## config.mk

```make
export PLATFORM = asap7
export DESIGN_NAME = mem_store_buffer
export DESIGN_NICKNAME = d
export VERILOG_FILES = /design/src/rtl/mem_store_buffer_pkg.sv /design/src/rtl/mem_store_buffer_sync_fifo.sv /design/src/rtl/mem_store_buffer.sv
export SDC_FILE = /design/constraint.sdc
export NUM_CORES = 1
export LEC_CHECK = 0
export ABC_AREA = 1
export BUFFER_PORTS_ARGS = -buffer_cell BUFx2_ASAP7_75t_R
export CORE_MARGIN = 0.5
export CORE_UTILIZATION = 50
export CORNER = BC
export DETAILED_ROUTE_END_ITERATION = 12
export PLACE_DENSITY = 0.7
export SETUP_SLACK_MARGIN = 5.0
export SYNTH_ARGS = -nofsm -noshare
export SYNTH_HDL_FRONTEND = slang
export SYNTH_SLANG_ARGS = --single-unit
```

## constraint.sdc

```tcl
# times in ps, capacitances in fF
create_clock -name clk -period 280 [get_ports clk]
set_input_delay 56 -clock clk [delete_from_list [all_inputs] [get_ports clk]]
set_output_delay 56 -clock clk [all_outputs]
set_load 5 [all_outputs]
```

## src/rtl/mem_store_buffer_pkg.sv

```systemverilog
// Shared definitions for the store path: size codes and FSM state type.
package mem_store_buffer_pkg;

  localparam logic [1:0] SZ_WORD    = 2'b00;
  localparam logic [1:0] SZ_HALF    = 2'b01;
  localparam logic [1:0] SZ_BYTE    = 2'b10;
  localparam logic [1:0] SZ_ILLEGAL = 2'b11;

  // state | meaning
  // IDLE   | accepting requests; aligned stores push one beat
  // SECOND | split store in flight; latched beat 1 waits for FIFO space
  typedef enum logic {
    ST_IDLE   = 1'b0,
    ST_SECOND = 1'b1
  } state_e;

endpackage

```

## src/rtl/mem_store_buffer_sync_fifo.sv

```systemverilog
// Synchronous FIFO with a registered head and an occupancy count.
// The head reads as zero while the FIFO is empty.
module sync_fifo #(
  parameter int W     = 8,
  parameter int DEPTH = 4
) (
  input  logic                     clk,
  input  logic                     rst_n,
  input  logic                     push_i,
  input  logic [W-1:0]             data_i,
  input  logic                     pop_i,
  output logic [W-1:0]             head_o,
  output logic                     valid_o,
  output logic                     full_o,
  output logic [$clog2(DEPTH):0]   count_o
);

  localparam int PTR_W = $clog2(DEPTH);
  localparam int CNT_W = PTR_W + 1;

  logic [W-1:0]     mem_q [DEPTH];
  logic [PTR_W-1:0] wr_q;
  logic [PTR_W-1:0] rd_q;
  logic [CNT_W-1:0] cnt_q;
  logic             push_ok;
  logic             pop_ok;

  assign valid_o = (cnt_q != '0);
  assign full_o  = (cnt_q == CNT_W'(DEPTH));
  assign count_o = cnt_q;
  assign push_ok = push_i && !full_o;
  assign pop_ok  = pop_i && valid_o;
  assign head_o  = valid_o ? mem_q[rd_q] : '0;

  // Storage, pointers and count; pointers wrap naturally since DEPTH is a power of two.
  always_ff @(posedge clk or negedge rst_n) begin
    if (!rst_n) begin
      for (int i = 0; i < DEPTH; i++) mem_q[i] <= '0;
      wr_q  <= '0;
      rd_q  <= '0;
      cnt_q <= '0;
    end else begin
      if (push_ok) begin
        mem_q[wr_q] <= data_i;
        wr_q        <= wr_q + 1'b1;
      end
      if (pop_ok) rd_q <= rd_q + 1'b1;
      cnt_q <= cnt_q + CNT_W'(push_ok) - CNT_W'(pop_ok);
    end
  end

endmodule

```

## src/rtl/mem_store_buffer.sv

```systemverilog
// Store path: encodes stores into lane data plus byte enables, splits
// stores crossing a bus word into two beats, and queues beats for memory.
module mem_store_buffer
  import mem_store_buffer_pkg::*;
#(
  parameter int DATA_W     = 32,
  parameter int ADDR_W     = 32,
  parameter int DEPTH      = 4,
  parameter int BIG_ENDIAN = 1
) (
  input  logic                    clk,
  input  logic                    rst_n,
  input  logic                    req_valid,
  output logic                    req_ready,
  input  logic [ADDR_W-1:0]       req_addr,
  input  logic [DATA_W-1:0]       req_data,
  input  logic [1:0]              req_size,
  output logic                    mem_valid,
  input  logic                    mem_ready,
  output logic [ADDR_W-1:0]       mem_addr,
  output logic [DATA_W-1:0]       mem_data,
  output logic [DATA_W/8-1:0]     mem_be,
  output logic                    split_o,
  output logic                    err_o,
  output logic [$clog2(DEPTH):0]  count_o
);

  localparam int NB    = DATA_W / 8;
  localparam int OFS_W = $clog2(NB);

  typedef struct packed {
    logic [ADDR_W-1:0] addr;
    logic [DATA_W-1:0] data;
    logic [NB-1:0]     be;
  } beat_t;

  localparam int BEAT_W = $bits(beat_t);

  state_e           state_q, state_d;
  beat_t            beat1_q, beat1_d;
  logic             split_q, split_d;
  logic             err_q, err_d;

  logic [OFS_W-1:0]    ofs;
  logic [NB-1:0]       size_be;
  logic [DATA_W-1:0]   size_dmask;
  logic [2*NB-1:0]     wide_be;
  logic [2*DATA_W-1:0] wide_data;
  logic [ADDR_W-1:0]   word_addr;
  beat_t               enc_beat0;
  beat_t               enc_beat1;
  logic                is_split;
  logic                is_illegal;

  logic                push;
  beat_t               push_beat;
  beat_t               head;
  logic                fifo_full;

  // Offset-ordered bytes map to lanes directly, or mirrored for big-endian.
  function automatic logic [DATA_W-1:0] lanes_data(input logic [DATA_W-1:0] d);
    logic [DATA_W-1:0] r;
    r = '0;
    for (int i = 0; i < NB; i++)
      r[8*i +: 8] = (BIG_ENDIAN != 0) ? d[8*(NB-1-i) +: 8] : d[8*i +: 8];
    return r;
  endfunction

  function automatic logic [NB-1:0] lanes_be(input logic [NB-1:0] b);
    logic [NB-1:0] r;
    r = '0;
    for (int i = 0; i < NB; i++)
      r[i] = (BIG_ENDIAN != 0) ? b[NB-1-i] : b[i];
    return r;
  endfunction

  assign ofs        = req_addr[OFS_W-1:0];
  assign word_addr  = {req_addr[ADDR_W-1:OFS_W], {OFS_W{1'b0}}};
  assign is_illegal = (req_size == SZ_ILLEGAL);

  // Lane encoder: place the store across a double-width window indexed by
  // byte offset; the upper half is what spills into the next bus word.
  always_comb begin
    size_be = '0;
    case (req_size)
      SZ_WORD: size_be      = '1;
      SZ_HALF: size_be[1:0] = 2'b11;
      SZ_BYTE: size_be[0]   = 1'b1;
      default: size_be      = '0;
    endcase
    size_dmask = '0;
    for (int i = 0; i < NB; i++) size_dmask[8*i +: 8] = {8{size_be[i]}};
    wide_be   = {{NB{1'b0}}, size_be} << ofs;
    wide_data = {{DATA_W{1'b0}}, req_data & size_dmask} << {ofs, 3'b000};

    enc_beat0.addr = word_addr;
    enc_beat0.data = lanes_data(wide_data[DATA_W-1:0]);
    enc_beat0.be   = lanes_be(wide_be[NB-1:0]);
    enc_beat1.addr = word_addr + ADDR_W'(NB);
    enc_beat1.data = lanes_data(wide_data[2*DATA_W-1:DATA_W]);
    enc_beat1.be   = lanes_be(wide_be[2*NB-1:NB]);
    is_split       = |wide_be[2*NB-1:NB];
  end

  // Ready only looks at registered state so it never depends on mem_ready.
  assign req_ready = (state_q == ST_IDLE) && !fifo_full;

  // Next-state, beat-1 latch and push selection.
  always_comb begin
    state_d   = state_q;
    beat1_d   = beat1_q;
    split_d   = 1'b0;
    err_d     = 1'b0;
    push      = 1'b0;
    push_beat = enc_beat0;
    case (state_q)
      ST_IDLE: begin
        if (req_valid && req_ready) begin
          if (is_illegal) begin
            err_d = 1'b1;
          end else begin
            push = 1'b1;
            if (is_split) begin
              beat1_d = enc_beat1;
              split_d = 1'b1;
              state_d = ST_SECOND;
            end
          end
        end
      end
      ST_SECOND: begin
        if (!fifo_full) begin
          push      = 1'b1;
          push_beat = beat1_q;
          state_d   = ST_IDLE;
        end
      end
      default: state_d = ST_IDLE;
    endcase
  end

  // FSM state, latched second beat and the one-cycle status pulses.
  always_ff @(posedge clk or negedge rst_n) begin
    if (!rst_n) begin
      state_q <= ST_IDLE;
      beat1_q <= '0;
      split_q <= 1'b0;
      err_q   <= 1'b0;
    end else begin
      state_q <= state_d;
      beat1_q <= beat1_d;
      split_q <= split_d;
      err_q   <= err_d;
    end
  end

  sync_fifo #(
    .W     (BEAT_W),
    .DEPTH (DEPTH)
  ) u_fifo (
    .clk     (clk),
    .rst_n   (rst_n),
    .push_i  (push),
    .data_i  (push_beat),
    .pop_i   (mem_ready),
    .head_o  (head),
    .valid_o (mem_valid),
    .full_o  (fifo_full),
    .count_o (count_o)
  );

  assign mem_addr = head.addr;
  assign mem_data = head.data;
  assign mem_be   = head.be;
  assign split_o  = split_q;
  assign err_o    = err_q;

endmodule
```

## asap7_excerpts/config.mk

```make
# From asap7/config.mk (excerpt)
# A value set with ?= is a default, which the design's own settings replace.
export DONT_USE_CELLS          = *x1p*_ASAP7* *xp*_ASAP7*
export DONT_USE_CELLS          += SDF* ICG*
export MIN_ROUTING_LAYER       ?= M2
export MIN_CLK_ROUTING_LAYER   ?= M4
export MAX_ROUTING_LAYER       ?= M7
```

## asap7_excerpts/tech.lef

```lef
# From asap7/lef/asap7_tech_1x_201209.lef (excerpt)
LAYER M1
  TYPE ROUTING ;
  DIRECTION VERTICAL ;
  PITCH 0.036 ;
  WIDTH 0.018 ;
END M1
LAYER M2
  TYPE ROUTING ;
  DIRECTION HORIZONTAL ;
  WIDTH 0.018 ;
  PITCH 0.045 0.036 ;
END M2
LAYER M3
  TYPE ROUTING ;
  DIRECTION VERTICAL ;
  PITCH 0.036 ;
  WIDTH 0.018 ;
END M3
LAYER M4
  TYPE ROUTING ;
  DIRECTION HORIZONTAL ;
  PITCH 0.048 ;
  WIDTH 0.024 ;
END M4
LAYER M5
  TYPE ROUTING ;
  DIRECTION VERTICAL ;
  PITCH 0.048 ;
  WIDTH 0.024 ;
END M5
LAYER M6
  TYPE ROUTING ;
  DIRECTION HORIZONTAL ;
  PITCH 0.064 ;
  WIDTH 0.032 ;
END M6
LAYER M7
  TYPE ROUTING ;
  DIRECTION VERTICAL ;
  PITCH 0.064 ;
  WIDTH 0.032 ;
  TYPE ROUTING ;
  DIRECTION VERTICAL ;
END M7
# From asap7/lef/asap7sc7p5t_28_R_1x_220121a.lef (excerpt)
SITE asap7sc7p5t
  CLASS CORE ;
  SIZE 0.054 BY 0.270 ;
END asap7sc7p5t
```

## asap7_excerpts/setRC.tcl

```tcl
# From asap7/setRC.tcl (excerpt)
# Resistance in kohm and capacitance in fF, per um of wire. Final timing uses extracted values instead.
set_layer_rc -layer M2 -resistance 4.62311E-02 -capacitance 1.84542E-01
set_layer_rc -layer M3 -resistance 3.63251E-02 -capacitance 1.53955E-01
set_layer_rc -layer M4 -resistance 2.03083E-02 -capacitance 1.89434E-01
set_layer_rc -layer M5 -resistance 1.93005E-02 -capacitance 1.71593E-01
set_layer_rc -layer M6 -resistance 1.18619E-02 -capacitance 1.76146E-01
set_layer_rc -layer M7 -resistance 1.25311E-02 -capacitance 1.47030E-01
set_wire_rc -signal -resistance 3.23151E-02 -capacitance 1.73323E-01
set_wire_rc -clock -resistance 5.13971E-02 -capacitance 1.44549E-01
```

## asap7_excerpts/cells.lib

```liberty
/* An excerpt, not the whole library; the values are those that the flow read. Cells: for some kinds
   of gate, the type with the most total area after synthesis (run 1). Some cells of the worst setup
   path after layout (run 1) are included. Some of that path's arcs have their delay table, in full.
   Where several tables fit an arc's edges, the slowest sets its delay; tables that set no delay on
   this path are left out. Further tables are examples, with their first few index points only.
   Units and nominal conditions, the same in each file, are given once. Everything else is left out.
   */
/* asap7/lib/NLDM/asap7sc7p5t_AO_RVT_FF_nldm_211120.lib.gz */
library (asap7sc7p5t_AO_RVT_FF_nldm_211120) {
  delay_model : table_lookup;
  capacitive_load_unit (1,ff);
  leakage_power_unit : "1pW";
  time_unit : "1ps";
  voltage_unit : "1V";
  nom_temperature : 0;
  nom_voltage : 0.77;
  operating_conditions (PVT_0P77V_0C) {
    process : 1;
    temperature : 0;
    voltage : 0.77;
  }
  lu_table_template (delay_template_7x7_x1) {
    variable_1 : input_net_transition;
    variable_2 : total_output_net_capacitance;
  }
  power_lut_template (power_template_7x7_x1) {
    variable_1 : input_transition_time;
    variable_2 : total_output_net_capacitance;
  }
  cell (AO21x1_ASAP7_75t_R) {
    area : 0.08748;
    leakage_power () {
      value : 82.0151;
    }
    pin (Y) {
      direction : output;
      function : "(A1 * A2) + (B)";
      max_capacitance : 46.08;
      timing () {
        related_pin : "B";
        timing_sense : positive_unate;
        timing_type : combinational;
        when : "(!A1 * A2)";
        cell_fall (delay_template_7x7_x1) {
          index_1 ("5, 10, 20, 40, 80, 160, 320");
          index_2 ("0.72, 1.44, 2.88, 5.76, 11.52, 23.04, 46.08");
          values ( \
            "14.9859, 17.1689, 20.9613, 27.8794, 41.2786, 67.9014, 121.083", \
            "16.1007, 18.2854, 22.0666, 28.9953, 42.4014, 69.0261, 122.209", \
            "18.1893, 20.3957, 24.1997, 31.1317, 44.5267, 71.1549, 124.335", \
            "21.4145, 23.7052, 27.5874, 34.5734, 48.0512, 74.688, 127.859", \
            "26.231, 28.6314, 32.6428, 39.769, 53.2913, 80.0352, 133.199", \
            "33.7709, 36.3984, 40.5847, 47.8101, 61.3779, 88.0961, 141.433", \
            "45.2899, 48.1824, 52.787, 60.49, 74.245, 101.124, 154.347" \
          );
        }
      }
      internal_power () {
        related_pin : "B";
        when : "(!A1 * !A2)";
        rise_power (power_template_7x7_x1) {
          index_1 ("5, 10, 20");
          index_2 ("0.72, 1.44");
          values ( \
            "0.124563, 0.130423", \
            "0.118582, 0.123404", \
            "0.11508, 0.119451" \
          );
        }
      }
    }
    pin (A1) {
      direction : input;
      capacitance : 0.620008;
    }
    pin (A2) {
      direction : input;
      capacitance : 0.634173;
    }
    pin (B) {
      direction : input;
      capacitance : 0.634463;
    }
  }
}
/* asap7/lib/NLDM/asap7sc7p5t_INVBUF_RVT_FF_nldm_220122.lib.gz */
library (asap7sc7p5t_INVBUF_RVT_FF_nldm_211120) {
  lu_table_template (delay_template_7x7_x1) {
    variable_1 : input_net_transition;
    variable_2 : total_output_net_capacitance;
  }
  cell (BUFx2_ASAP7_75t_R) {
    area : 0.0729;
    leakage_power () {
      value : 86.9786;
    }
    pin (Y) {
      direction : output;
      function : "A";
      max_capacitance : 92.16;
    }
    pin (A) {
      direction : input;
      capacitance : 0.577042;
    }
  }
  cell (BUFx3_ASAP7_75t_R) {
    area : 0.08748;
    pin (Y) {
      direction : output;
      function : "A";
      max_capacitance : 92.16;
      timing () {
        related_pin : "A";
        timing_sense : positive_unate;
        timing_type : combinational;
        cell_fall (delay_template_7x7_x1) {
          index_1 ("5, 10, 20, 40, 80, 160, 320");
          index_2 ("1.44, 2.88, 5.76, 11.52, 23.04, 46.08, 92.16");
          values ( \
            "12.1753, 13.7857, 16.5021, 21.2998, 30.376, 48.2728, 83.9723", \
            "13.7892, 15.4008, 18.1104, 22.91, 31.9999, 49.9048, 85.5989", \
            "16.8735, 18.4813, 21.196, 26.0084, 35.091, 52.977, 88.6855", \
            "21.4569, 23.1935, 26.0286, 30.9357, 40.0614, 57.9568, 93.6266", \
            "27.9178, 29.7985, 32.795, 37.8172, 47.0131, 64.9496, 100.498", \
            "36.7644, 38.8452, 42.1467, 47.4446, 56.6964, 74.5096, 110.114", \
            "49.6091, 51.953, 55.6697, 61.3955, 71.0156, 88.8578, 124.479" \
          );
        }
      }
    }
    pin (A) {
      direction : input;
      capacitance : 0.693513;
    }
  }
}
/* asap7/lib/NLDM/asap7sc7p5t_OA_RVT_FF_nldm_211120.lib.gz */
library (asap7sc7p5t_OA_RVT_FF_nldm_211120) {
  cell (OAI21x1_ASAP7_75t_R) {
    area : 0.11664;
    leakage_power () {
      value : 91.5746;
    }
    pin (Y) {
      direction : output;
      function : "(!A1 * !A2) + (!B)";
      max_capacitance : 46.08;
    }
    pin (A1) {
      direction : input;
      capacitance : 1.23921;
    }
    pin (A2) {
      direction : input;
      capacitance : 1.07892;
    }
    pin (B) {
      direction : input;
      capacitance : 1.37889;
    }
  }
}
/* asap7/lib/NLDM/asap7sc7p5t_SIMPLE_RVT_FF_nldm_211120.lib.gz */
library (asap7sc7p5t_SIMPLE_RVT_FF_nldm_250407) {
  cell (NOR2x1_ASAP7_75t_R) {
    area : 0.08748;
    cell_leakage_power : 45.8729;
    leakage_power () {
      value : 45.8729;
    }
    pin (Y) {
      direction : output;
      function : "(!A * !B)";
      max_capacitance : 46.08;
    }
    pin (A) {
      direction : input;
      capacitance : 1.08944;
    }
    pin (B) {
      direction : input;
      capacitance : 1.10419;
    }
  }
}
/* asap7/lib/NLDM/asap7sc7p5t_SEQ_RVT_FF_nldm_220123.lib */
library (asap7sc7p5t_SEQ_RVT_FF_nldm_220123) {
  lu_table_template (delay_template_7x7) {
    variable_1 : input_net_transition;
    variable_2 : total_output_net_capacitance;
  }
  power_lut_template (passive_power_template_7x1) {
    variable_1 : input_transition_time;
  }
  cell (DFFASRHQNx1_ASAP7_75t_R) {
    area : 0.37908;
    leakage_power () {
      value : 190.671;
    }
    pin (QN) {
      direction : output;
      function : "IQN";
      max_capacitance : 46.08;
      timing () {
        related_pin : "CLK";
        timing_sense : non_unate;
        timing_type : rising_edge;
        cell_fall (delay_template_7x7) {
          index_1 ("5, 10, 20, 40, 80, 160, 320");
          index_2 ("0.72, 1.44, 2.88, 5.76, 11.52, 23.04, 46.08");
          values ( \
            "36.5224, 40.4407, 46.7566, 56.3899, 71.9257, 99.6584, 153.253", \
            "38.0546, 41.9779, 48.2945, 57.9249, 73.4601, 101.169, 154.744", \
            "40.8568, 44.7739, 51.0991, 60.73, 76.2625, 103.966, 157.508", \
            "45.0069, 48.9207, 55.2367, 64.8754, 80.4174, 108.155, 161.747", \
            "50.5199, 54.4289, 60.7485, 70.3828, 85.9414, 113.695, 167.257", \
            "57.7569, 61.6462, 67.9493, 77.5765, 93.1119, 120.851, 174.49", \
            "66.8251, 70.6945, 76.9778, 86.5942, 102.135, 129.85, 183.41" \
          );
        }
      }
    }
    pin (CLK) {
      direction : input;
      capacitance : 0.503152;
      internal_power () {
        when : "(!D * !RESETN * !SETN * !QN)";
        rise_power (passive_power_template_7x1) {
          index_1 ("5, 10");
          values ( \
            "0.3345, 0.32966" \
          );
        }
      }
    }
    pin (D) {
      direction : input;
      capacitance : 0.623429;
    }
    pin (RESETN) {
      direction : input;
      capacitance : 0.802909;
    }
    pin (SETN) {
      direction : input;
      capacitance : 1.16446;
    }
    ff (IQN,IQNN) {
      clear : "!SETN";
      clocked_on : "CLK";
      next_state : "!D";
      preset : "!RESETN";
    }
  }
}
```

* Cells and area after synthesis (run 1), for the excerpt's cell types
** Cells by type
- DFFASRHQNx1 :: number 331, area of all instances 125.475 µm²
- AO21x1 :: number 540, area of all instances 47.239 µm²
- NOR2x1 :: number 249, area of all instances 21.783 µm²
- OAI21x1 :: number 116, area of all instances 13.530 µm²
- BUFx2 :: number 98, area of all instances 7.144 µm²
- BUFx3 :: number 28, area of all instances 2.449 µm²
- types not in the excerpt (29) :: number 482, area of all instances 53.027 µm²
- all cells :: number 1844, area of all instances 270.649 µm²

* Worst setup path after layout (run 1), arc by arc
Extracted parasitics: loads include the wires, and delays are computed at the effective capacitance, not at the whole load.
** Start of the path
- Path type :: reg-to-output
- Launch clock arrival :: 69.7 ps
** Arcs
- DFFASRHQNx1 :: arc CLK to QN, edges rise to fall, input wire delay 0.0 ps, input slew 19.9 ps, output load 3.67 fF, arc delay 53.6 ps
- BUFx3 :: arc A to Y, edges fall to fall, input wire delay 0.2 ps, input slew 31.6 ps, output load 6.96 fF, arc delay 24.4 ps
- BUFx12f :: arc A to Y, edges fall to fall, input wire delay 0.4 ps, input slew 16.5 ps, output load 19.60 fF, arc delay 15.9 ps
- AO21x1 :: arc B to Y, edges fall to fall, input wire delay 11.4 ps, input slew 38.1 ps, output load 0.78 fF, arc delay 21.3 ps
- AO21x1 :: arc B to Y, edges fall to fall, input wire delay 0.1 ps, input slew 8.0 ps, output load 1.53 fF, arc delay 18.0 ps
- AOI21x1 :: arc A1 to Y, edges fall to rise, input wire delay 0.1 ps, input slew 11.4 ps, output load 1.48 fF, arc delay 10.4 ps
- BUFx3 :: arc A to Y, edges rise to rise, input wire delay 0.3 ps, input slew 15.1 ps, output load 5.35 fF, arc delay 18.3 ps
** At the end point
- Arrival :: 244.9 ps
- Data required time :: 224.0 ps
- Setup slack :: -20.9 ps

==> summary.txt, run 1 <==
Critical path peak fanout: 17
Top Metal Used: M7
First-pass GRT wire length: 9990 microns
Hold slack: 3.11 ps
N_diodes: 0
DR WL M3: 3330 microns
Clock-pin slew on the worst setup and hold paths: 20 ps
Clk_skew: 7.89 ps
Critical Path AT: 245 ps
Failing checks: setup timing
Area of the core: 539 sq um
Total of max-cap violations: 0
RSZ-0062 raised after global routing: true
CP Launch Type: flop
Drt wl/cell: 2.69 microns
Cells along the critical path: BUFx3, BUFx12f, AO21x1, AO21x1, AOI21x1, BUFx3
Min-Delay Path Class: primary input to flop
Placed Instance Area: 293 sq um
DR WL M4: 870 microns
Final Hold Vio Count: 0
Fin. max-slew vios: 0
CTS Buffer Depth: 3
Final Setup Violations: 66
DR vias/cell: 8.06
Routed Antenna Nets: 0
Cell area power density: 34500 mW/mm^2
Tcrit/Tclk final: 1.07
Port bufs: 142
Row count: 86
Seq/Total Area, Yosys: 0.464
Cell variety after synth: 35
Min-Delay Path Depth: 3
Routed via count: 19998
Slowest cell on the critical path: DFFASRHQNx1
Slew at the pin with the worst max-slew slack: 199 ps
Post-synth ARST share: 1.00
R2R setup slack: 19 ps
1st-iter DRT viols: 530
Synthesized area: 271 sq um
CP max stage delay: 54 ps
WP data required: 224 ps
M2 WL: 2290 microns
Design Area, Final: 310 sq um
Crit end category: primary output
Gpl congestion: 0.647
Outcome: complete, but fails checks
Die area: 589 sq um
Fin crit period: 301 ps
Fmax: 3320 MHz
Worst setup margin: -20.9 ps
Chip width: 24.3 microns
Clock Tree Root: BUFx8
Detailed-route wire length: 6670 microns
# fillers: 2811
Clock sink total: 331
Detail Placement HPWL: 4250 microns
Multi-input gate area: 127 sq um
CTS HTree Levels: 1
CTS tree: done
Largest net degree at the start of global routing: 73
Syn Area/Cell: 0.147 sq um
Worst skew pair latency: 70 ps
Crit Path Class: flop to primary output
Drt first pass iters: 4
Number of global-route vias before repair: 17563
Net count, final: 2366
Lkg Pwr: 144 nW
Slew margin rel.: 0.377
Share of cells above drive strength 1: 0.201
Worst ir drop on vdd: 0.00947 V
Synth Register Bits: 331
Power, Total: 10.7 mW
Die height: 24.3 microns
Gr ovfl total: 0
Worst-case reg-to-reg path depth: 9
TritonCTS Buffers: 18
IO Pins: 145
Ys Warns: 1
Tot GR Track Use: 0.134
Synthesized instance count: 1844
DR DRC count: 0
Most used DFF post-synth: DFFASRHQNx1
Sequential Area: 125 sq um
Initial core utilization: 0.502
Area growth, synth to finish: 14.5%
per-stage QoR:
| step | instances | setup TNS (ps) | setup WS [ps] | util |
|---|---|---|---|---|
| 2_1_floorplan | 2175 | 0 | 34.6 | - |
| 3_3_place_gp | 2407 | 0 | 11.6 | 0.544 |
| 3_5_place_dp | 2407 | 0 | 12.1 | 0.544 |
| 4_1_cts | 2472 | -844 | -15.5 | 0.572 |
| 5_1_grt | 2480 | -1380 | -24.9 | 0.575 |
| 6_report | 2480 | -1066 | -20.9 | 0.575 |
synth_stat cells (6+ instances only):
library cell  instances  area [sq um]
AO21x2               79          8.06
AO32x1               15          1.75
DFFASRHQNx1         331           125
AOI21x1              72          8.40
OAI21x1             116          13.5
AO22x1               21          2.76
AND3x1               42          3.67
NAND3x1               7          1.12
NOR2x1              249          21.8
NAND2x1              32          2.80
XOR2x2               19          3.05
XNOR2x2               7          1.12
BUFx2                98          7.14
AO21x1              540          47.2
AND2x2               41          3.59
INVx1                59          2.58
BUFx12f              20          5.25
INVx2                 6         0.350
BUFx4f                6         0.700
AOI22x1              17          2.48
AOI211x1              7          1.22
BUFx3                28          2.45
placed cells by master (no fill, tap or decap), types with 4 or more instances in the layout:
master         n
AO21x1       540
DFFASRHQNx1  331
TIEHIx1      331
NOR2x1       245
OAI21x1      116
BUFx3        103
BUFx2         81
AO21x2        79
AOI21x1       72
INVx1         55
AND3x1        42
AND2x2        41
BUFx6f        34
NAND2x1       31
BUFx12f       22
AO22x1        21
XOR2x2        19
AOI22x1       17
BUFx16f       17
AO32x1        15
NOR2x2         8
BUFx4f         8
INVx3          7
NAND3x1        7
AOI211x1       7
XNOR2x2        7
INVx2          6
BUFx8          6
INVx4          5
NOR3x1         5
AND2x4         4
flip-flops by register name, summed over array words and instances, names as in the netlist:
signal / cells
beat1_q: 57
err_o: 1
split_o: 1
state_q: 1
u_fifo.count_o: 3
u_fifo.mem_q: 264
u_fifo.rd_q: 2
u_fifo.wr_q: 2
worst max-delay path: cells and delay by family (launching register included):
family	cells	cell delay [ps]
buffers and inverters	3	59
flip-flops	1	54
AO/OA/AOI/OAI	3	50
timing repair:
item                       CTS  global route
setup buffers               12             2
pin swaps                   25             9
gates resized for setup    146            21
gates cloned                19             4
hold buffers                 2             2
setup endpoints to repair   66           109
hold endpoints to repair    32             4
metal layers:
layer,up-vias,global-route usage
M6,2,0
M4,176,0.0229
M2,11193,0.331
M3,1719,0.279
M7,-,0.00124
M5,4,0.0207
M1,6904,-
cell type report:
| cell class | count | area share |
|---|---|---|
| inverters | 67 | 0.0105 |
| tie cells | 333 | 0.0470 |
| clock inverters | 8 | 0.00221 |
| multi-input cells | 1291 | 0.409 |
| well taps | 172 | 0.0162 |
| repair buffers | 252 | 0.0888 |
| flip-flops and latches | 331 | 0.405 |
| clock buffers | 24 | 0.0214 |
| repair inverters | 2 | 0.000611 |
cells by family after synthesis:
family	Yosys count	synth area share
AO/OA/AOI/OAI	873	0.319
XOR/XNOR	26	0.0154
buffers and inverters	220	0.0693
flip-flops	331	0.464
other	2	0.000323
AND/OR/NAND/NOR	392	0.132
where the power goes:
part | switching [mW] | internal (mW) | leakage [nW]
sequential | 0.552 | 2.75 | 36.5
clock | 0.643 | 0.684 | 7.09
combinational | 3.22 | 2.83 | 100
worst paths after layout:
path	start	end
max reg2reg	u_fifo.count_o[2]$_DFF_PN0_	u_fifo.mem_q[79]$_DFFE_PN0P_
min	req_addr[19]	beat1_q[55]$_DFFE_PN0P_
max	u_fifo.rd_q[0]$_DFFE_PN0P_	mem_data[24]
min in group asynchronous	rst_n	u_fifo.mem_q[120]$_DFFE_PN0P_
max in group asynchronous	rst_n	u_fifo.mem_q[215]$_DFFE_PN0P_
min reg2reg	beat1_q[3]$_DFFE_PN0P_	beat1_q[3]$_DFFE_PN0P_
No activity file was read; power rests on OpenSTA's default activity.
==> run 2: changes to the inputs <==
--- a/config.mk
+++ b/config.mk
@@ -6,12 +6,12 @@
 export NUM_CORES = 1
 export LEC_CHECK = 0
 export ABC_AREA = 1
-export BUFFER_PORTS_ARGS = -buffer_cell BUFx2_ASAP7_75t_R
 export CORE_MARGIN = 0.5
 export CORE_UTILIZATION = 50
 export CORNER = BC
 export DETAILED_ROUTE_END_ITERATION = 12
-export PLACE_DENSITY = 0.7
+export DONT_BUFFER_PORTS = 1
+export PLACE_DENSITY = 0.68
 export SETUP_SLACK_MARGIN = 5.0
 export SYNTH_ARGS = -nofsm -noshare
 export SYNTH_HDL_FRONTEND = slang
==> run 2 against run 1 <==
  * The flow still finishes with violations (setup timing)
  * Worst setup slack better by 3.6 ps
  * Maximum frequency is 1.2% higher
  * First-iteration DRC count is 1.5% lower
  * Hold slack hardly changed
  * Clock skew is 0.19 ps higher
  * Critical path depth stayed put
==> summary.txt, run 2 (synthesis results as in run 1) <==
Outcome: complete, but fails checks (unchanged)
Failing checks: setup timing (unchanged)
Detail Placement HPWL: 4080 microns (was 4250 microns)
TritonCTS Buffers: 19 (was 18)
CTS HTree Levels: 1 (unchanged)
DR DRC count: 0 (unchanged)
Design Area, Final: 299 sq um (was 310 sq um)
Commonest non-fill, non-tap cells in the layout: AO21x1 (540), DFFASRHQNx1 (331), TIEHIx1 (331), NOR2x1 (247), OAI21x1 (116) (was AO21x1 (540), DFFASRHQNx1 (331), TIEHIx1 (331), NOR2x1 (245), OAI21x1 (116))
Clock sink total: 331 (unchanged)
Critical Path AT: 241 ps (was 245 ps)
Layout Cells excl Fill: 2360 (was 2480)
Reg-to-Reg End: u_fifo.mem_q[95]$_DFFE_PN0P_ (was u_fifo.mem_q[79]$_DFFE_PN0P_)
Crit path buffers/inverters: 3 (unchanged)
Slew at the pin with the worst max-slew slack: 288 ps (was 199 ps)
Worst setup margin: -17.3 ps (was -20.9 ps)
Fmax: 3360 MHz (was 3320 MHz)
CP top delay family: buffers and inverters (unchanged)
Min-Delay Path Depth: 3 (unchanged)
Largest net degree at the start of global routing: 181 (was 73)
Reg power frac: 0.328 (was 0.309)
Worst skew pair latency: 70 ps (about the same)
CP Launch Type: flop (unchanged)
Drt wl/cell: 2.83 microns (was 2.69 microns)
CTS tree: done (unchanged)
Clk_skew: 8.08 ps (was 7.89 ps)
Clock-pin slew on the worst setup and hold paths: 16 ps (was 20 ps)
CP max stage delay: 43 ps (was 54 ps)
Internal: 5.81 mW (was 6.27 mW)
Lkg Pwr: 136 nW (was 144 nW)
Chip width: 24.3 microns (unchanged)
1st-iter DRT viols: 522 (was 530)
Tot GR Track Use: 0.134 (about the same)
Initial core utilization: 0.502 (unchanged)
Detailed-route wire length: 6680 microns (was 6670 microns)
Routed Antenna Nets: 0 (unchanged)
Die area: 589 sq um (unchanged)
Cells along the critical path: BUFx6f, INVx11, BUFx3, AO21x1, AO21x1, AOI21x1 (was BUFx3, BUFx12f, AO21x1, AO21x1, AOI21x1, BUFx3)
Setup TNS: -760 ps (was -1066 ps)
Commonest non-fill, non-tap cell in the layout: AO21x1 (unchanged)
Worst slack at placement: 14.7 ps (was 12.1 ps)
Final Setup Violations: 66 (unchanged)
Critical path peak fanout: 26 (was 17)
Crit end category: primary output (unchanged)
Max FFs per register: 264 (unchanged)
Fin. max-slew vios: 0 (unchanged)
Net count, final: 2246 (was 2366)
DR vias/cell: 8.11 (was 8.06)
Hold slack: 3.16 ps (was 3.11 ps)
Switching share of power: 0.422 (was 0.414)
RSZ-0062 raised after global routing: true (unchanged)
Inst Count DP: 2252 (was 2407)
Area growth, synth to finish: 10.6% (was 14.5%)
Area of the core: 539 sq um (unchanged)
Drt first pass iters: 4 (unchanged)
Slew margin rel.: 0.0992 (was 0.377)
Worst-case reg-to-reg path depth: 8 (was 9)
M4 Usage GRT: 0.0350 (was 0.0229)
Fin crit period: 297 ps (was 301 ps)
N_diodes: 0 (unchanged)
Worst min-delay path endpoint: beat1_q[63]$_DFFE_PN0P_ (was beat1_q[55]$_DFFE_PN0P_)
M2 global-route usage: 0.339 (was 0.331)
Share of cells above drive strength 1: 0.157 (was 0.201)
Worst ir drop on vdd: 0.0109 V (was 0.00947 V)
Min-Delay Path Class: primary input to flop (unchanged)
Port bufs: 0 (was 142)
Power share of the combinational group: 0.538 (was 0.567)
M3 usage: 0.253 (was 0.279)
Clk pwr share: 0.133 (was 0.124)
Sw Pwr: 4.25 mW (was 4.42 mW)
Cell mode on critical path: AO21x1
FF-to-FF Start: u_fifo.count_o[2]$_DFF_PN0_ (unchanged)
Row count: 86 (unchanged)
Number of global-route vias before repair: 16664 (was 17563)
Cell area power density: 33600 mW/mm^2 (was 34500 mW/mm^2)
Die height: 24.3 microns (unchanged)
Tcrit/Tclk final: 1.06 (was 1.07)
WP data required: 224 ps (about the same)
Clock Tree Root: BUFx8 (unchanged)
Routed via count: 19138 (was 19998)
Gr busiest metal: M2 (unchanged)
First-pass GRT wire length: 9870 microns (was 9990 microns)
Top reg by flops: u_fifo.mem_q (unchanged)
Gr ovfl total: 0 (unchanged)
CTS Buffer Depth: 3 (unchanged)
Total of max-cap violations: 0 (unchanged)
Hold Crit Start: req_addr[27] (was req_addr[19])
IO Pins: 145 (unchanged)
R2R setup slack: 4 ps (was 19 ps)
Crit Path Class: flop to primary output (unchanged)
Gpl congestion: 0.578 (was 0.647)
Slowest cell on the critical path: DFFASRHQNx1 (unchanged)
Final Hold Vio Count: 0 (unchanged)
Placed Instance Area: 282 sq um (was 293 sq um)
## run 2: routing by layer
metal / wire, microns / up-vias / part of all wire
M1: - / 6664 / -
M7: 0 / - / 0
M2: 2420 / 10825 / 0.36
M4: 878 / 180 / 0.13
M5: 266 / 2 / 0.040
M3: 3120 / 1467 / 0.47
M6: 0 / 0 / 0
## run 2: tightest hold or removal path, delay by kind of cell
| kind | cells | cell delay [ps] |
|---|---|---|
| AO/OA/AOI/OAI | 2 | 16 |
| buffers and inverters | 1 | 11 |
## run 2: cell type report
class / count / area, sq um
fillers: 2765 / 240
multi-input cells: 1291 / 126
flip-flops and latches: 331 / 125
repair buffers: 133 / 17.1
tie cells: 333 / 14.6
clock buffers: 29 / 7.06
well taps: 172 / 5.02
inverters: 67 / 3.35
clock inverters: 4 / 0.350
## run 2: what timing repair did
action | in CTS | in global routing
endpoints found under the hold margin | 173 | 43
gates cloned | 11 | 6
endpoints found under the setup margin | 66 | 169
setup buffers | 9 | 10
hold buffers | 34 | 4
pin swaps | 45 | 57
## run 2: how the worst max path moves through the flow
stage	start	endpoint	slack, ps	cells after the start
5_1_grt	u_fifo.rd_q[1]$_DFFE_PN0P_	mem_addr[6]	-23	6
2_1_floorplan	u_fifo.count_o[1]$_DFF_PN0_	mem_addr[10]	35	6
4_1_cts	u_fifo.rd_q[1]$_DFFE_PN0P_	mem_data[20]	-9	6
6_report	u_fifo.rd_q[1]$_DFFE_PN0P_	mem_addr[7]	-17	6
3_3_place_gp	u_fifo.count_o[2]$_DFF_PN0_	u_fifo.mem_q[223]$_DFFE_PN0P_	20	8
3_5_place_dp	u_fifo.count_o[2]$_DFF_PN0_	u_fifo.mem_q[223]$_DFFE_PN0P_	15	8
## run 2: power by group through the flow
stage          logic [mW]  clock network (mW)  registers (mW)
4_1_cts              5.30                1.35            3.30
3_3_place_gp         4.93                   0            3.33
5_1_grt              5.63                1.40            3.34
2_1_floorplan        4.63                   0            3.26
3_5_place_dp         4.96                   0            3.34
6_report             5.41                1.34            3.30
## run 2: stage by stage
stage | utilization | power, mW
5_1_grt | 0.555 | 10.4
4_1_cts | 0.549 | 9.95
3_3_place_gp | 0.523 | 8.26
6_report | 0.555 | 10.1
3_5_place_dp | 0.523 | 8.30
2_1_floorplan | - | 7.89
==> run 3: changes to the inputs <==
--- a/config.mk
+++ b/config.mk
@@ -12,6 +12,7 @@
 export DETAILED_ROUTE_END_ITERATION = 12
 export DONT_BUFFER_PORTS = 1
 export PLACE_DENSITY = 0.68
+export REMOVE_ABC_BUFFERS = 1
 export SETUP_SLACK_MARGIN = 5.0
 export SYNTH_ARGS = -nofsm -noshare
 export SYNTH_HDL_FRONTEND = slang
==> run 3 against run 2 <==
  * The run still ends with setup timing unresolved
  * Design area is 0.32% lower
  * Cell count fell by 0.38%
  * Register-to-register slack got worse by 5 ps
  * Via count rose by 0.58%
  * Critical path depth decreased by 2
  * Maximum frequency is 1.1% lower
  * Utilization is 0.18 points lower
  * Hold slack better by 0.31 ps
  * Combinational power decreased by 1%
  * Wire length down 1.6%
  * First-iteration DRC count down 12%
==> summary.txt, run 3 (synthesis results as in run 1) <==
Commonest non-fill, non-tap cell in the layout: AO21x1 (unchanged)
Outcome: complete, but fails checks (unchanged)
Multi-input gate area: 127 sq um (was 126 sq um)
Setup TNS: -791 ps (was -760 ps)
CTS HTree Levels: 1 (unchanged)
Critical Path Stages: 4 (was 6)
Area growth, synth to finish: 10.3% (was 10.6%)
Detailed-route wire length: 6580 microns (was 6680 microns)
Cell area power density: 33300 mW/mm^2 (was 33600 mW/mm^2)
N_diodes: 0 (unchanged)
Crit end category: primary output (unchanged)
Gpl congestion: 0.563 (was 0.578)
Die height: 24.3 microns (unchanged)
Crit path buffers/inverters: 2 (was 3)
Worst skew pair latency: 69 ps (was 70 ps)
Failing checks: setup timing (unchanged)
Worst-case reg-to-reg path depth: 10 (was 8)
Tot GR Track Use: 0.130 (was 0.134)
Max FFs per register: 264 (unchanged)
Clock Tree Root: BUFx8 (unchanged)
Drt first pass iters: 4 (unchanged)
Gr ovfl total: 0 (unchanged)
Drt wl/cell: 2.80 microns (was 2.83 microns)
CP Launch Type: flop (unchanged)
Slowest cell on the critical path: DFFASRHQNx1 (unchanged)
CTS Buffer Depth: 3 (unchanged)
Net count, final: 2241 (was 2246)
Fin crit period: 301 ps (was 297 ps)
Fin. max-slew vios: 0 (unchanged)
Crit Path Class: flop to primary output (unchanged)
Final Hold Vio Count: 0 (unchanged)
DR DRC count: 0 (unchanged)
Min-Delay Path Class: primary input to flop (unchanged)
Routed Antenna Nets: 0 (unchanged)
# fillers: 2780 (was 2765)
Commonest non-fill, non-tap cells in the layout: AO21x1 (540), DFFASRHQNx1 (331), TIEHIx1 (331), NOR2x1 (243), OAI21x1 (116) (was AO21x1 (540), DFFASRHQNx1 (331), TIEHIx1 (331), NOR2x1 (247), OAI21x1 (116))
Largest net degree at the start of global routing: 181 (unchanged)
Row count: 86 (unchanged)
WP data required: 224 ps (about the same)
Number of global-route vias before repair: 16523 (was 16664)
CP top delay family: flip-flops (was buffers and inverters)
Slew margin rel.: 0.0961 (was 0.0992)
RSZ-0062 raised after global routing: true (unchanged)
Final Setup Violations: 67 (was 66)
Port bufs: 0 (unchanged)
Min-Delay Path Depth: 4 (was 3)
Slew at the pin with the worst max-slew slack: 289 ps (was 288 ps)
Tcrit/Tclk final: 1.07 (was 1.06)
DR vias/cell: 8.19 (was 8.11)
1st-iter DRT viols: 460 (was 522)
Worst ir drop on vdd: 0.0107 V (was 0.0109 V)
Hold slack: 3.47 ps (was 3.16 ps)
Clk_skew: 7.33 ps (was 8.08 ps)
Share of cells above drive strength 1: 0.155 (was 0.157)
Cells along the critical path: BUFx3, BUFx10, AO21x1, AOI21x1 (was BUFx6f, INVx11, BUFx3, AO21x1, AO21x1, AOI21x1)
Chip width: 24.3 microns (unchanged)
First-pass GRT wire length: 9660 microns (was 9870 microns)
Clock-pin slew on the worst setup and hold paths: 15 ps (was 16 ps)
Area of the core: 539 sq um (unchanged)
Critical Path AT: 245 ps (was 241 ps)
Initial core utilization: 0.502 (unchanged)
Die area: 589 sq um (unchanged)
Critical path peak fanout: 33 (was 26)
Lkg Pwr: 135 nW (was 136 nW)
Fmax: 3330 MHz (was 3360 MHz)
CP max stage delay: 56 ps (was 43 ps)
TritonCTS Buffers: 19 (unchanged)
IO Pins: 145 (unchanged)
Total of max-cap violations: 0 (unchanged)
CTS tree: done (unchanged)
Clock sink total: 331 (unchanged)
Worst setup margin: -20.6 ps (was -17.3 ps)
Sequential Area: 125 sq um (unchanged)
Detail Placement HPWL: 3950 microns (was 4080 microns)
Top reg by flops: u_fifo.mem_q (unchanged)
Routed via count: 19249 (was 19138)
run 3: cell count changes in the layout (fill, tap and decap cells not counted), sizes merged:
cell / delta
CKINVDC: +2
BUF: -12
INV: +1
run 3: layer usage:
metal	wire length, microns	vias up	global-route usage	share of wire
M7	4	-	0	0.00061
M5	262	4	0.0351	0.040
M2	2280	10911	0.318	0.35
M3	3110	1513	0.252	0.47
M4	919	169	0.0360	0.14
M1	-	6650	-	-
M6	0	2	0	0
run 3: worst reg2reg max path, stage by stage (launching register included):
cell and delay (ps):
DFFASRHQNx1 49, INVx3 16, NAND2x2 17, INVx1 11
AO21x2 24, BUFx3 18, NOR2x2 12, AND2x4 18
BUFx24 21, NOR2x1 66, AO21x2 21
run 3: layout make-up:
cell class / count / area share
clock buffers: 23 / 0.0208
multi-input cells: 1291 / 0.425
well taps: 172 / 0.0168
clock inverters: 6 / 0.00357
repair inverters: 1 / 0.000195
flip-flops and latches: 331 / 0.420
tie cells: 333 / 0.0488
inverters: 67 / 0.0107
repair buffers: 127 / 0.0540
run 3: where the power goes:
part	internal (mW)	total [mW]	leakage, nW	switching [mW]
Clock	0.640	1.29	6.72	0.648
Sequential	2.76	3.31	36.5	0.553
Combinational	2.31	5.34	91.4	3.04
run 3: repair_timing:
item,4_1_cts,5_1_grt
pin swaps,43,70
hold endpoints to repair,169,26
setup buffers,9,14
setup endpoints to repair,66,116
hold buffers,24,15
cloned,6,6
run 3: final timing paths:
path | start | end | slack [ps]
setup / recovery | u_fifo.rd_q[1]$_DFFE_PN0P_ | mem_addr[16] | -21
hold / removal | req_addr[24] | beat1_q[60]$_DFFE_PN0P_ | 3
setup reg to reg | u_fifo.count_o[2]$_DFF_PN0_ | u_fifo.mem_q[175]$_DFFE_PN0P_ | -0.7
hold reg to reg | beat1_q[3]$_DFFE_PN0P_ | beat1_q[3]$_DFFE_PN0P_ | 38
max in group asynchronous | rst_n | u_fifo.mem_q[152]$_DFFE_PN0P_ | 142
min in group asynchronous | rst_n | u_fifo.mem_q[184]$_DFFE_PN0P_ | 5
run 3: stage by stage:
step | worst slack [ps] | utilization | instance area [sq um] | total power, mW | instances
floorplan | -531 | - | 269 | 7.62 | 2022
global placement | 28.3 | 0.522 | 282 | 8.24 | 2247
detailed placement | 26.3 | 0.522 | 282 | 8.29 | 2247
CTS | -13.9 | 0.545 | 294 | 9.80 | 2315
global route | -28.7 | 0.554 | 298 | 10.2 | 2351
finish | -20.6 | 0.554 | 298 | 9.94 | 2351
